**src/rtl/i2c_slave_responder.sv**
```systemverilog
// i2c_slave_responder: fixed-address I2C slave on the system clock domain.
// The first data byte of a write sets the register pointer. Later write
// bytes store at the pointer and auto-increment it. Reads return bytes from
// the pointer and auto-increment it. A side port preloads the register file
// and reports stored bus writes. There is no clock stretching.
module i2c_slave_responder #(
  parameter logic [6:0] SLAVE_ADDR = 7'h22,
  parameter int         ADDR_W     = 4
) (
  input  logic              clk_i,
  input  logic              rst_i,
  input  logic              scl_i,
  input  logic              sda_i,
  output logic              sda_oe_o,
  input  logic              ld_en_i,
  input  logic [ADDR_W-1:0] ld_addr_i,
  input  logic [7:0]        ld_data_i,
  output logic              wr_valid_o,
  output logic [ADDR_W-1:0] wr_addr_o,
  output logic [7:0]        wr_data_o,
  output logic              busy_o
);

  typedef enum logic [2:0] {
    S_IDLE, S_ADDR, S_ADDR_ACK, S_WR_BYTE, S_WR_ACK, S_RD_BYTE, S_RD_ACK, S_WAIT_STOP
  } state_t;

  localparam logic [ADDR_W-1:0] PTR_ONE = 1;

  state_t            r_state, w_state_nxt;
  logic              r_scl_s1, r_scl_s2, r_scl_d;
  logic              r_sda_s1, r_sda_s2, r_sda_d;
  logic [2:0]        r_bitcnt;
  logic [7:0]        r_shift;
  logic [ADDR_W-1:0] r_ptr;
  logic              r_first, r_rw, r_busy, r_sda_oe;
  logic              r_wr_valid;
  logic [ADDR_W-1:0] r_wr_addr;
  logic [7:0]        r_wr_data;
  logic [7:0]        r_mem [0:(1<<ADDR_W)-1];

  logic       w_scl_rise, w_scl_fall, w_start, w_stop, w_sda, w_last;
  logic       w_oe_nxt, w_mem_we;
  logic [7:0] w_byte, w_rd_byte;

  // Two-flop synchronisers plus one history flop for edge detection.
  always_ff @(posedge clk_i) begin
    if (rst_i) begin
      {r_scl_s1, r_scl_s2, r_scl_d} <= 3'b111;
      {r_sda_s1, r_sda_s2, r_sda_d} <= 3'b111;
    end else begin
      r_scl_s1 <= scl_i;
      r_scl_s2 <= r_scl_s1;
      r_scl_d  <= r_scl_s2;
      r_sda_s1 <= sda_i;
      r_sda_s2 <= r_sda_s1;
      r_sda_d  <= r_sda_s2;
    end
  end

  // START and STOP need SCL high on both samples, so they never coincide
  // with an SCL edge.
  assign w_scl_rise = r_scl_s2 & ~r_scl_d;
  assign w_scl_fall = ~r_scl_s2 & r_scl_d;
  assign w_start    = r_scl_s2 & r_scl_d & ~r_sda_s2 & r_sda_d;
  assign w_stop     = r_scl_s2 & r_scl_d & r_sda_s2 & ~r_sda_d;
  assign w_sda      = r_sda_s2;
  assign w_byte     = {r_shift[6:0], w_sda};
  assign w_last     = (r_bitcnt == 3'd7);
  assign w_rd_byte  = r_mem[r_ptr];
  assign w_mem_we   = ~rst_i & w_scl_rise & (r_state == S_WR_BYTE) & w_last & ~r_first;

  // State register.
  always_ff @(posedge clk_i) begin
    if (rst_i) r_state <= S_IDLE;
    else       r_state <= w_state_nxt;
  end

  // Next state: bus conditions override everything, otherwise advance on SCL rise.
  always_comb begin
    w_state_nxt = r_state;
    if (w_stop)       w_state_nxt = S_IDLE;
    else if (w_start) w_state_nxt = S_ADDR;
    else if (w_scl_rise) begin
      case (r_state)
        S_ADDR:     if (w_last) w_state_nxt = (r_shift[6:0] == SLAVE_ADDR) ? S_ADDR_ACK : S_WAIT_STOP;
        S_ADDR_ACK: w_state_nxt = r_rw ? S_RD_BYTE : S_WR_BYTE;
        S_WR_BYTE:  if (w_last) w_state_nxt = S_WR_ACK;
        S_WR_ACK:   w_state_nxt = S_WR_BYTE;
        S_RD_BYTE:  if (w_last) w_state_nxt = S_RD_ACK;
        S_RD_ACK:   w_state_nxt = w_sda ? S_WAIT_STOP : S_RD_BYTE;
        default:    w_state_nxt = r_state;
      endcase
    end
  end

  // SDA drive level to apply at the next SCL fall. A read byte's MSB comes
  // straight from memory on the first fall, when the shifter is loaded.
  always_comb begin
    w_oe_nxt = 1'b0;
    case (r_state)
      S_ADDR_ACK, S_WR_ACK: w_oe_nxt = 1'b1;
      S_RD_BYTE: w_oe_nxt = (r_bitcnt == 3'd0) ? ~w_rd_byte[7] : ~r_shift[3'd7 - r_bitcnt];
      default:   w_oe_nxt = 1'b0;
    endcase
  end

  // Datapath: bit counter, shifter, pointer, SDA drive and write reporting.
  always_ff @(posedge clk_i) begin
    if (rst_i) begin
      r_bitcnt   <= '0;
      r_shift    <= '0;
      r_ptr      <= '0;
      r_first    <= 1'b0;
      r_rw       <= 1'b0;
      r_busy     <= 1'b0;
      r_sda_oe   <= 1'b0;
      r_wr_valid <= 1'b0;
      r_wr_addr  <= '0;
      r_wr_data  <= '0;
    end else begin
      r_wr_valid <= 1'b0;
      if (w_scl_fall) r_sda_oe <= w_oe_nxt;
      if (w_scl_fall && r_state == S_RD_BYTE && r_bitcnt == 3'd0) r_shift <= w_rd_byte;
      if (w_stop) begin
        r_busy <= 1'b0;
      end else if (w_start) begin
        r_busy   <= 1'b1;
        r_bitcnt <= '0;
        r_first  <= 1'b1;
      end else if (w_scl_rise) begin
        case (r_state)
          S_ADDR: begin
            r_shift  <= w_byte;
            r_bitcnt <= r_bitcnt + 3'd1;
            if (w_last) r_rw <= w_sda;
          end
          S_WR_BYTE: begin
            r_shift  <= w_byte;
            r_bitcnt <= r_bitcnt + 3'd1;
            if (w_last) begin
              if (r_first) begin
                r_ptr   <= w_byte[ADDR_W-1:0];
                r_first <= 1'b0;
              end else begin
                r_wr_valid <= 1'b1;
                r_wr_addr  <= r_ptr;
                r_wr_data  <= w_byte;
                r_ptr      <= r_ptr + PTR_ONE;
              end
            end
          end
          S_RD_BYTE: begin
            r_bitcnt <= r_bitcnt + 3'd1;
            if (w_last) r_ptr <= r_ptr + PTR_ONE;
          end
          default: r_bitcnt <= '0;
        endcase
      end
    end
  end

  // Register file; the bus write is assigned last so it wins a same-address collision.
  always_ff @(posedge clk_i) begin
    if (ld_en_i)  r_mem[ld_addr_i] <= ld_data_i;
    if (w_mem_we) r_mem[r_ptr]     <= w_byte;
  end

  assign sda_oe_o   = r_sda_oe;
  assign wr_valid_o = r_wr_valid;
  assign wr_addr_o  = r_wr_addr;
  assign wr_data_o  = r_wr_data;
  assign busy_o     = r_busy;

endmodule

```
**config.mk**
```make
export PLATFORM = ihp-sg13g2
export DESIGN_NAME = i2c_slave_responder
export DESIGN_NICKNAME = d
export VERILOG_FILES = /design/src/rtl/i2c_slave_responder.sv
export SDC_FILE = /design/constraint.sdc
export NUM_CORES = 1
export LEC_CHECK = 0
export ABC_AREA = 1
export ABC_CLOCK_PERIOD_IN_PS = 1900
export BUFFER_PORTS_ARGS = -buffer_cell sg13g2_buf_4
export CAP_MARGIN = 5
export CORE_ASPECT_RATIO = 1.25
export CORE_MARGIN = 25
export CORE_UTILIZATION = 40
export DETAILED_ROUTE_END_ITERATION = 8
export RECOVER_POWER = 50
export SLEW_MARGIN = 40
export SYNTH_ARGS = -nofsm -noshare
export SYNTH_HDL_FRONTEND = slang
export SYNTH_SLANG_ARGS = --single-unit
```
**constraint.sdc**
```tcl
create_clock -name clk_i -period 1.9 [get_ports clk_i]
set_input_delay 0.095 -clock clk_i [delete_from_list [all_inputs] [get_ports clk_i]]
set_output_delay 0.095 -clock clk_i [all_outputs]
set_load 0.03 [all_outputs]
```
==> results of run 1 <==
-- flip-flops by register name, indices dropped and copies added (netlist names), 3 cells and up, named ones only --
register and flops:
r_bitcnt 3, r_ptr 4, r_state 3, wr_data_o 8, r_mem 128, wr_addr_o 4
r_shift 7
-- final cells by class --
type	instances	share of cell area [%]
Multi-Input combinational cell	1118	40.5
Sequential cell	172	36.1
Timing Repair Buffer	213	7.91
Clock buffer	49	6.45
Tie cell	172	5.35
Inverter	146	3.41
Clock inverter	12	0.280
-- what timing repair did --
item                       4_1_cts  5_1_grt
setup endpoints to repair        0        1
hold endpoints to repair        26        0
setup buffers                    0        2
hold buffers                    10        0
gates resized for setup          0        1
-- cells by family after synthesis --
| group | Yosys count | synth area share [%] |
|---|---|---|
| AO/OA/AOI/OAI | 208 | 9.45 |
| flip-flops | 172 | 42.0 |
| other | 1 | 0.0362 |
| buffers and inverters | 279 | 10.8 |
| AND/OR/NAND/NOR | 910 | 37.7 |
-- worst max-delay path, delay by kind of cell (launching register included) --
family | cells | cell delay, ps
AND/OR/NAND/NOR | 8 | 770
buffers and inverters | 5 | 640
flip-flops | 1 | 210
-- stage by stage --
stage | power, W | util [%] | hold WS, ps
after floorplan | 0.00630 | - | 192
after global placement | 0.00655 | 44.2 | 255
after detailed placement | 0.00657 | 44.2 | 259
after CTS | 0.0103 | 47.8 | 0.859
after global routing | 0.0106 | 47.5 | 16.1
final | 0.0103 | 47.5 | 21.7
-- where the power goes --
group | switching [W] | internal, W
clock | 0.00124 | 0.00252
sequential | 0.000214 | 0.00561
combinational | 0.000419 | 0.000305
-- metal layers --
metal	up-vias	GRT usage [%]	routed length [um]
Metal1	5667	-	-
Metal2	5019	22.0	24700
Metal5	-	0	17
Metal3	416	12.7	20500
Metal4	2	0.483	3290
-- final timing paths --
check	start	endpoint	slack [ps]	cells past startpoint
max reg2reg	r_bitcnt[2]	r_mem[9][0]	150	13
min	ld_data_i[6]	r_mem[4][6]	20	5
max	r_bitcnt[2]	r_mem[9][0]	150	13
min reg2reg	r_sda_s1	r_sda_s2	270	1
-- cell usage in the layout (no fill, tap or decap), types with 17 or more instances in the layout --
cell type / n
tiehi: 172
inv_1: 158
nand2_1: 392
nand3_1: 335
nor2_1: 78
buf_8: 37
nor3_1: 22
o21ai_1: 88
dfrbpq_1: 171
nand2_2: 52
buf_4: 17
buf_1: 172
a21oi_1: 118
==> results.md, run 1 <==
- NumNets Final: 1889
- Worst path arrival time: 2010 ps
- Slew @ Worst Pin: 555 ps
- Final TNS setup: 0 ps
- Clk pin slew, worst setup/hold paths: 30 ps
- Min cycle time layout: 1750 ps
- Vias in the first global route: 10500
- Cell count after synthesis: 1570
- H-tree depth: 5
- Max-Slew Margin vs Limit: 77.9%
- # setup viols final: 0
- Worst-Skew Late Latency: 380 ps
- Vias: 11100
- Dpl ws: 154 ps
- Leak: 1700 nW
- Max-slew violations: 0
- Max-fanout violation count: 1
- Gpl congestion: 0.521
- Top cells by count, synth: nand2_1 (389), nand3_1 (335), dfrbpq_1 (172), inv_1 (145), a21oi_1 (118)
- Largest net degree at the start of global routing: 17
- Worst path slowest cell: nor3_2
- Cell taking the most area after synthesis: dfrbpq_1
- Peak VDD IR: 19.2 mV
- Post-synthesis cell area: 20000 um^2
- Vias/cell: 5.90
- P&R area growth vs syn: 16.3%
- Non-Filler Instances: 1882
- Startpoint types: flop
- Layout cell share with drive strength beyond 1: 7.39%
- Count of input and output buffers: 31
- IO Pins: 32
- DRT Pass-1 Iters: 4
- CP most frequent cell: nand2_1
- Status: finished, violations left
- Routed wire length: 48500 um
- GRT overflow: 0
- Tapcells: 0
- Area occupied by multi-input gates: 9430 um^2
- Root Buffer: buf_8
- Starting Density: 40.9%
- Share of the synthesized area in the top cell type: 42.0%
- Placed Cells: 1809
- Fillers: 3060
- Die width: 250 um
- Total GRT Usage: 8.53%
- Non-Filler Cell Area, Final: 23300 um^2
- Failing checks: fanout limit
- FF+latch count, synth: 172
- F_max: 572 MHz
- Avg Inst Size Synth: 12.8 um^2
- Post-route worst setup slack: 150 ps
- Critical Path Max Stage Delay: 220 ps
- Antenna Violating Nets Remaining: 0
- Fin. Hold Viols: 0
- Antenna Cells: 0
- First-pass GRT wire length: 72900 um
- CTS Buf Count: 49
- Post-DP Area: 21700 um^2
- Max clock buf depth: 3
- Core area: 49100 um^2
- Post-synth top flop: dfrbpq_1
- Hold Crit Class: input pin to flop
- Die area: 75100 um^2
- Most frequent cell after synthesis: nand2_1
- Clk_skew: 7.36 ps
- DRC Markers: 0
- Top post-synthesis cells by area: dfrbpq_1 (42%), nand3_1 (15%), nand2_1 (14%)
- Cell variety after synth: 25
- Crit-path cells: inv_1 -> nor2_2 -> inv_1 -> nor2_2 -> nand4_1 -> buf_2 -> nor3_2 -> buf_8 -> nand2_2 -> buf_1 -> nand2_1 -> nand2_1 -> nand2_1
- CP max FO: 8
- Iteration-0 DRC Markers: 706
- Critical path endpoint category: flop
- Post-DP HPWL: 37300 um
- Sequential cell area: 8430 um^2
- Maxcap violations: 0
- Rows: 65
- Sequential fraction of the synthesis area: 42.0%
- # clock sinks: 172
- Die height: 300 um
- Period utilization: 92.1%
- Power Density: 442 nW/um^2
- Synth warnings: 1
- Initial antenna violation count: 0
- RSZ-0062 raised after global routing: no
- Worst path required time: 2160 ps
- WS Path Type: flop to flop
- DR WL/cell: 25.8 um
- CTS tree: built
Note: power is estimated with default switching activity, not from simulation.
==> inputs of run 2 (changes only) <==
--- a/config.mk
+++ b/config.mk
@@ -9,10 +9,13 @@
 export ABC_CLOCK_PERIOD_IN_PS = 1900
 export BUFFER_PORTS_ARGS = -buffer_cell sg13g2_buf_4
 export CAP_MARGIN = 5
+export CELL_PAD_IN_SITES_DETAIL_PLACEMENT = 2
+export CELL_PAD_IN_SITES_GLOBAL_PLACEMENT = 2
 export CORE_ASPECT_RATIO = 1.25
 export CORE_MARGIN = 25
 export CORE_UTILIZATION = 40
 export DETAILED_ROUTE_END_ITERATION = 8
+export PLACE_DENSITY_LB_ADDON = 0.1
 export RECOVER_POWER = 50
 export SLEW_MARGIN = 40
 export SYNTH_ARGS = -nofsm -noshare
==> run 2 against run 1 <==
  * The run still ends with fanout limit unresolved
  * Sequential power is essentially flat
  * Hold slack gained 21 ps
  * Global-route usage grew 1.7 points
  * Final cell count grew 0.27%
  * Combinational power grew 6.2%
  * Critical path depth shrank 1
  * Sequential cell count is the same
  * Critical endpoint is now r_mem[1][5]
  * Largest power group unchanged
==> results.md, run 2 (same netlist as run 1, synthesis figures left out) <==
- Sw Ratio: 18.8%
- IO Pins: 32
- Crit-path cells: nand2_2 -> nor2_2 -> inv_1 -> nor2_2 -> nand4_1 -> buf_2 -> nor3_1 -> buf_4 -> buf_8 -> buf_1 -> nand3_1 -> nand3_1
- Maxcap violations: 0
- Starting Density: 40.9%
- DRT Pass-1 Iters: 4
- Worst path slowest cell: dfrbpq_1
- Worst path required time: 2150 ps
- F_max: 585 MHz
- Max-slew violations: 0
- Post-DP Area: 21800 um^2
- Core area: 49100 um^2
- Largest register FFs: 128
- Net Sw Power: 0.00195 W
- R2R Setup Slk: 190 ps
- Antenna Cells: 0
- CP max FO: 8
- R2r startpoint: r_bitcnt[0]
- # clock sinks: 172
- Period utilization: 90.0%
- Worst path arrival time: 1960 ps
- Tapcells: 0
- Fin. Hold Viols: 0
- Worst-Skew Late Latency: 380 ps
- Layout cell share with drive strength beyond 1: 7.53%
- R2R Path End: r_mem[1][5]
- Biggest register: r_mem
- Post-route worst setup slack: 190 ps
- NumNets Final: 1894
- Initial antenna violation count: 0
- Rows: 65
- H-tree depth: 5
- Clk_skew: 5.43 ps
- Failing checks: fanout limit
- Startpoint types: flop
- Cells on worst reg2reg path: 12
- Max clock buf depth: 3
- Power Density: 444 nW/um^2
- Largest net degree at the start of global routing: 17
- Most frequent cells in the layout: nand2_1 (393), nand3_1 (335), dfrbpq_1 (172), tiehi (172), buf_1 (172)
- RSZ-0062 raised after global routing: no
- Antenna Violating Nets Remaining: 0
- DR WL/cell: 30.6 um
- Die area: 75100 um^2
- Root Buffer: buf_8
- P&R area growth vs syn: 16.6%
- WS Path Type: flop to flop
- Slew @ Worst Pin: 558 ps
- Peak VDD IR: 13.3 mV
- Vias: 11200
- Fillers: 3431
- DRC Markers: 0
- Clock share of power: 36.5%
- # setup viols final: 0
- Delay-heaviest family, CP: simple AND/OR/NAND/NOR gates
- Vias/cell: 5.92
- Buffers & Inverters on Critical Path: 5
- Routed wire length: 57800 um
- GRT overflow: 0
- Internal: 0.00843 W
- Leak: 1650 nW
- Gpl congestion: 0.474
- Comb pwr share: 7.4%
- Final TNS setup: 0 ps
- CTS Buf Count: 49
- Total GRT Usage: 10.2%
- Min cycle time layout: 1710 ps
- Hold Crit Class: input pin to flop
- Critical path endpoint category: flop
- Commonest non-fill, non-tap cell in the layout: nand2_1
- Crit path from: r_bitcnt[0]
- Max-Slew Margin vs Limit: 77.7%
- Post-DP HPWL: 45000 um
- First-pass GRT wire length: 87000 um
- Stages on the worst setup path: 12
- CTS tree: built
- Count of input and output buffers: 31
- Non-Filler Cell Area, Final: 23400 um^2
- Vias in the first global route: 11600
- Critical Path Max Stage Delay: 220 ps
- Iteration-0 DRC Markers: 683
- Max-fanout violation count: 1
- Status: finished, violations left
- Crit path capture: r_mem[1][5]
- Die width: 250 um
- Die height: 300 um
- Flop pwr share: 56.1%
- Dpl ws: 170 ps
- Clk pin slew, worst setup/hold paths: 30 ps
run 2: metrics by stage:
stage | total power, W | utilization [%] | hold slack (ps) | instances
finish | 0.0104 | 47.7 | 43.0 | 1887
floorplan | 0.00630 | - | 192 | 1741
CTS | 0.0104 | 47.9 | 10.2 | 1884
global route | 0.0108 | 47.7 | 25.5 | 1887
detailed placement | 0.00661 | 44.4 | 261 | 1813
global placement | 0.00657 | 44.4 | 258 | 1813
run 2: routing by layer:
layer   track usage (%)  vias to the layer above  routed length [um]
Metal1                -                     5689                   -
Metal2             27.6                     5233               32900
Metal3             14.6                      238               22900
Metal4            0.132                        5                1880
Metal5                0                        -                  57
run 2: how the worst min path moves through the flow:
| stage | end | cells after the start | start | slack, ps |
|---|---|---|---|---|
| floorplan | r_scl_s1 | 1 | scl_i | 190 |
| global placement | r_scl_s2 | 1 | r_scl_s1 | 260 |
| detailed placement | r_scl_s2 | 1 | r_scl_s1 | 260 |
| CTS | r_mem[4][7] | 5 | ld_data_i[7] | 10 |
| global route | r_mem[13][7] | 5 | ld_data_i[7] | 30 |
| finish | r_mem[12][7] | 5 | ld_data_i[7] | 40 |
run 2: worst register-to-register path, stage delays in order (launching register included):
cell and delay (ps):
dfrbpq_1 220, nand2_2 90, nor2_2 100, inv_1 70, nor2_2 90, nand4_1 100
buf_2 170, nor3_1 130, buf_4 160, buf_8 90, buf_1 170, nand3_1 120
nand3_1 70
run 2: layout make-up:
type	instances	area [um^2]	area share, %
clock inverter	12	65.3	0.279
timing repair buffer	218	1910	8.18
multi-input combinational	1118	9430	40.3
clock buffer	49	1500	6.43
tie	172	1250	5.34
sequential	172	8430	36.0
inverter	146	795	3.40
run 2: what timing repair did:
| item | in CTS | in global routing |
|---|---|---|
| setup buffers | 0 | 3 |
| setup endpoints to repair | 0 | 6 |
| endpoints found under the hold margin | 24 | 0 |
| gates resized for setup | 0 | 1 |
| hold buffers | 10 | 0 |
run 2: power by group through the flow:
stage          clock network, W  registers [W]  logic [W]
2_1_floorplan                 0        0.00577   0.000527
3_3_place_gp                  0        0.00585   0.000714
3_5_place_dp                  0        0.00586   0.000749
4_1_cts                 0.00382        0.00583   0.000771
5_1_grt                 0.00401        0.00586   0.000884
6_report                0.00379        0.00582   0.000769
==> inputs of run 3 (changes only) <==
--- a/config.mk
+++ b/config.mk
@@ -6,7 +6,7 @@
 export NUM_CORES = 1
 export LEC_CHECK = 0
 export ABC_AREA = 1
-export ABC_CLOCK_PERIOD_IN_PS = 1900
+export ABC_CLOCK_PERIOD_IN_PS = 2100
 export BUFFER_PORTS_ARGS = -buffer_cell sg13g2_buf_4
 export CAP_MARGIN = 5
 export CELL_PAD_IN_SITES_DETAIL_PLACEMENT = 2
==> constraint.sdc (replaced) <==
create_clock -name clk_i -period 2.1 [get_ports clk_i]
set_input_delay 0.105 -clock clk_i [delete_from_list [all_inputs] [get_ports clk_i]]
set_output_delay 0.105 -clock clk_i [all_outputs]
set_load 0.03 [all_outputs]
==> run 3 against run 2 <==
  * The flow still finishes with violations (fanout limit)
  * Sequential share of layout area increased by 0.33 points
  * Clock power is 9.5% lower
  * Worst setup slack hardly changed
  * Clock-buffer cell count is the same
  * Via count fell by 1.0%
  * Total power down 9.5%
  * Cell area fell by 0.90%
  * Hold slack worse by 14 ps
  * Routed wire length decreased by 0.37%
  * Largest power group unchanged
==> results.md, run 3 (same netlist as run 1, synthesis figures left out) <==
- Largest net degree at the start of global routing: 17
- Worst path slowest cell: dfrbpq_1
- Vias: 11000
- Initial antenna violation count: 0
- R2R Setup Slk: 190 ps
- # clock sinks: 172
- Gpl congestion: 0.466
- Failing checks: fanout limit
- Period utilization: 91.0%
- Max-fanout violation count: 1
- R2r startpoint: r_bitcnt[1]
- Commonest non-fill, non-tap cell in the layout: nand2_1
- Peak VDD IR: 7.05 mV
- Min-delay src: ld_data_i[7]
- Max clock buf depth: 3
- Post-DP HPWL: 44500 um
- Clk pin slew, worst setup/hold paths: 30 ps
- Hold Path Sink: r_mem[11][7]
- DRT Pass-1 Iters: 4
- Die area: 75100 um^2
- H-tree depth: 5
- Routed length on Metal2: 32900 um
- CP most frequent cell: buf_2
- Slew @ Worst Pin: 448 ps
- Root Buffer: buf_8
- WS Path Type: flop to flop
- RSZ-0062 raised after global routing: no
- Vias in the first global route: 11500
- P&R area growth vs syn: 15.6%
- Power Density: 405 nW/um^2
- Crit-path cells: nand2_2 -> nor2_2 -> inv_2 -> nor2_2 -> nand4_1 -> buf_2 -> buf_1 -> nor3_1 -> buf_2 -> buf_2 -> buf_1 -> nand3_1 -> nand3_1
- DRC Markers: 0
- Startpoint types: flop
- Max-Slew Margin vs Limit: 82.1%
- Most frequent cells in the layout: nand2_1 (395), nand3_1 (335), dfrbpq_1 (172), tiehi (172), buf_1 (170)
- Worst-Skew Late Latency: 380 ps
- Worst path required time: 2350 ps
- Tapcells: 0
- Core area: 49100 um^2
- Critical Path Max Stage Delay: 260 ps
- Clk_skew: 6.91 ps
- Buffers & Inverters on Critical Path: 6
- Antenna Cells: 0
- Critical path endpoint category: flop
- Maxcap violations: 0
- Placed Cells: 1800
- Rows: 65
- GRT overflow: 0
- Fin. Hold Viols: 0
- WL Metal4: 1670 um
- # setup viols final: 0
- IO Pins: 32
- Count of input and output buffers: 31
- Non-Filler Instances: 1872
- R2R Path End: r_mem[1][5]
- Cells on worst reg2reg path: 13
- Vias/cell: 5.90
- Starting Density: 40.9%
- First-pass GRT wire length: 86100 um
- Die height: 300 um
- CTS tree: built
- Iteration-0 DRC Markers: 681
- Routed wire length: 57600 um
- Status: finished, violations left
- Die width: 250 um
- CP max FO: 8
- Layout cell share with drive strength beyond 1: 6.84%
- Largest register FFs: 128
- Biggest register: r_mem
- Total GRT Usage: 10.2%
- Metal3 routed WL: 23000 um
- Min cycle time layout: 1910 ps
- Max-slew violations: 0
- DR WL/cell: 30.7 um
- F_max: 523 MHz
- Hold depth: 5
- NumNets Final: 1879
- Leak: 1670 nW
- Final TNS setup: 0 ps
- Hold Crit Class: input pin to flop
- Delay-heaviest family, CP: buffers and inverters
- Antenna Violating Nets Remaining: 0
- Worst path arrival time: 2170 ps
- CTS Buf Count: 49
-- run 3: cell count changes in the layout (fill, tap and decap cells not counted), moves of 2 or more --
cell     before  now
buf_8        39   35
nand2_2      51   49
nand2_1     393  395
buf_1       172  170
buf_2        14    6
-- run 3: power by group --
part	internal [W]	switching (W)	total (W)
Combinational	0.000275	0.000421	0.000696
Clock	0.00228	0.00115	0.00343
Sequential	0.00508	0.000195	0.00527
-- run 3: timing repair --
action,4_1_cts,5_1_grt
endpoints found under the setup margin,0,22
hold endpoints to repair,24,0
hold buffers,9,0
setup buffers,0,2
gates resized for setup,0,0
-- run 3: stage by stage --
stage	instance area (um^2)	utilization, %	hold WS [ps]	worst slack, ps	power (W)
2_1_floorplan	21300	-	202	795	0.00570
3_3_place_gp	21600	44.0	259	271	0.00595
3_5_place_dp	21600	44.0	262	122	0.00599
4_1_cts	23300	47.5	2.85	101	0.00944
5_1_grt	23200	47.2	11.1	17.7	0.00974
6_report	23200	47.2	28.6	189	0.00939
-- run 3: final cells by class --
class	count	area [um^2]
repair buffers	203	1710
multi-input cells	1118	9420
clock buffers	49	1500
inverters	146	797
tie cells	172	1250
clock inverters	12	65.3
flip-flops and latches	172	8430
fillers	3406	25900
-- run 3: worst max-delay path by stage --
stage,slack [ps],cells after the start,startpoint,end
floorplan,790,14,r_bitcnt[1],r_mem[10][5]
global placement,270,12,r_bitcnt[1],r_mem[1][3]
detailed placement,120,12,r_bitcnt[1],r_mem[1][5]
CTS,100,12,r_bitcnt[1],r_mem[1][5]
global route,20,13,r_bitcnt[1],r_mem[11][0]
finish,190,13,r_bitcnt[1],r_mem[1][5]
-- run 3: routing by layer --
metal   vias to the layer above  GRT usage [%]  share of wire [%]
Metal5                        -              0                  0
Metal4                        0         0.0345                2.9
Metal3                      204           14.5                 40
Metal2                     5185           27.5                 57
Metal1                     5660              -                  -
-- run 3: worst reg2reg max path: stages (launching register included) --
cell,delay [ps]
dfrbpq_1,260
nand2_2,110
nor2_2,100
inv_2,50
nor2_2,90
nand4_1,120
buf_2,120
buf_1,140
nor3_1,130
buf_2,160
buf_2,150
buf_1,170
nand3_1,110
nand3_1,70
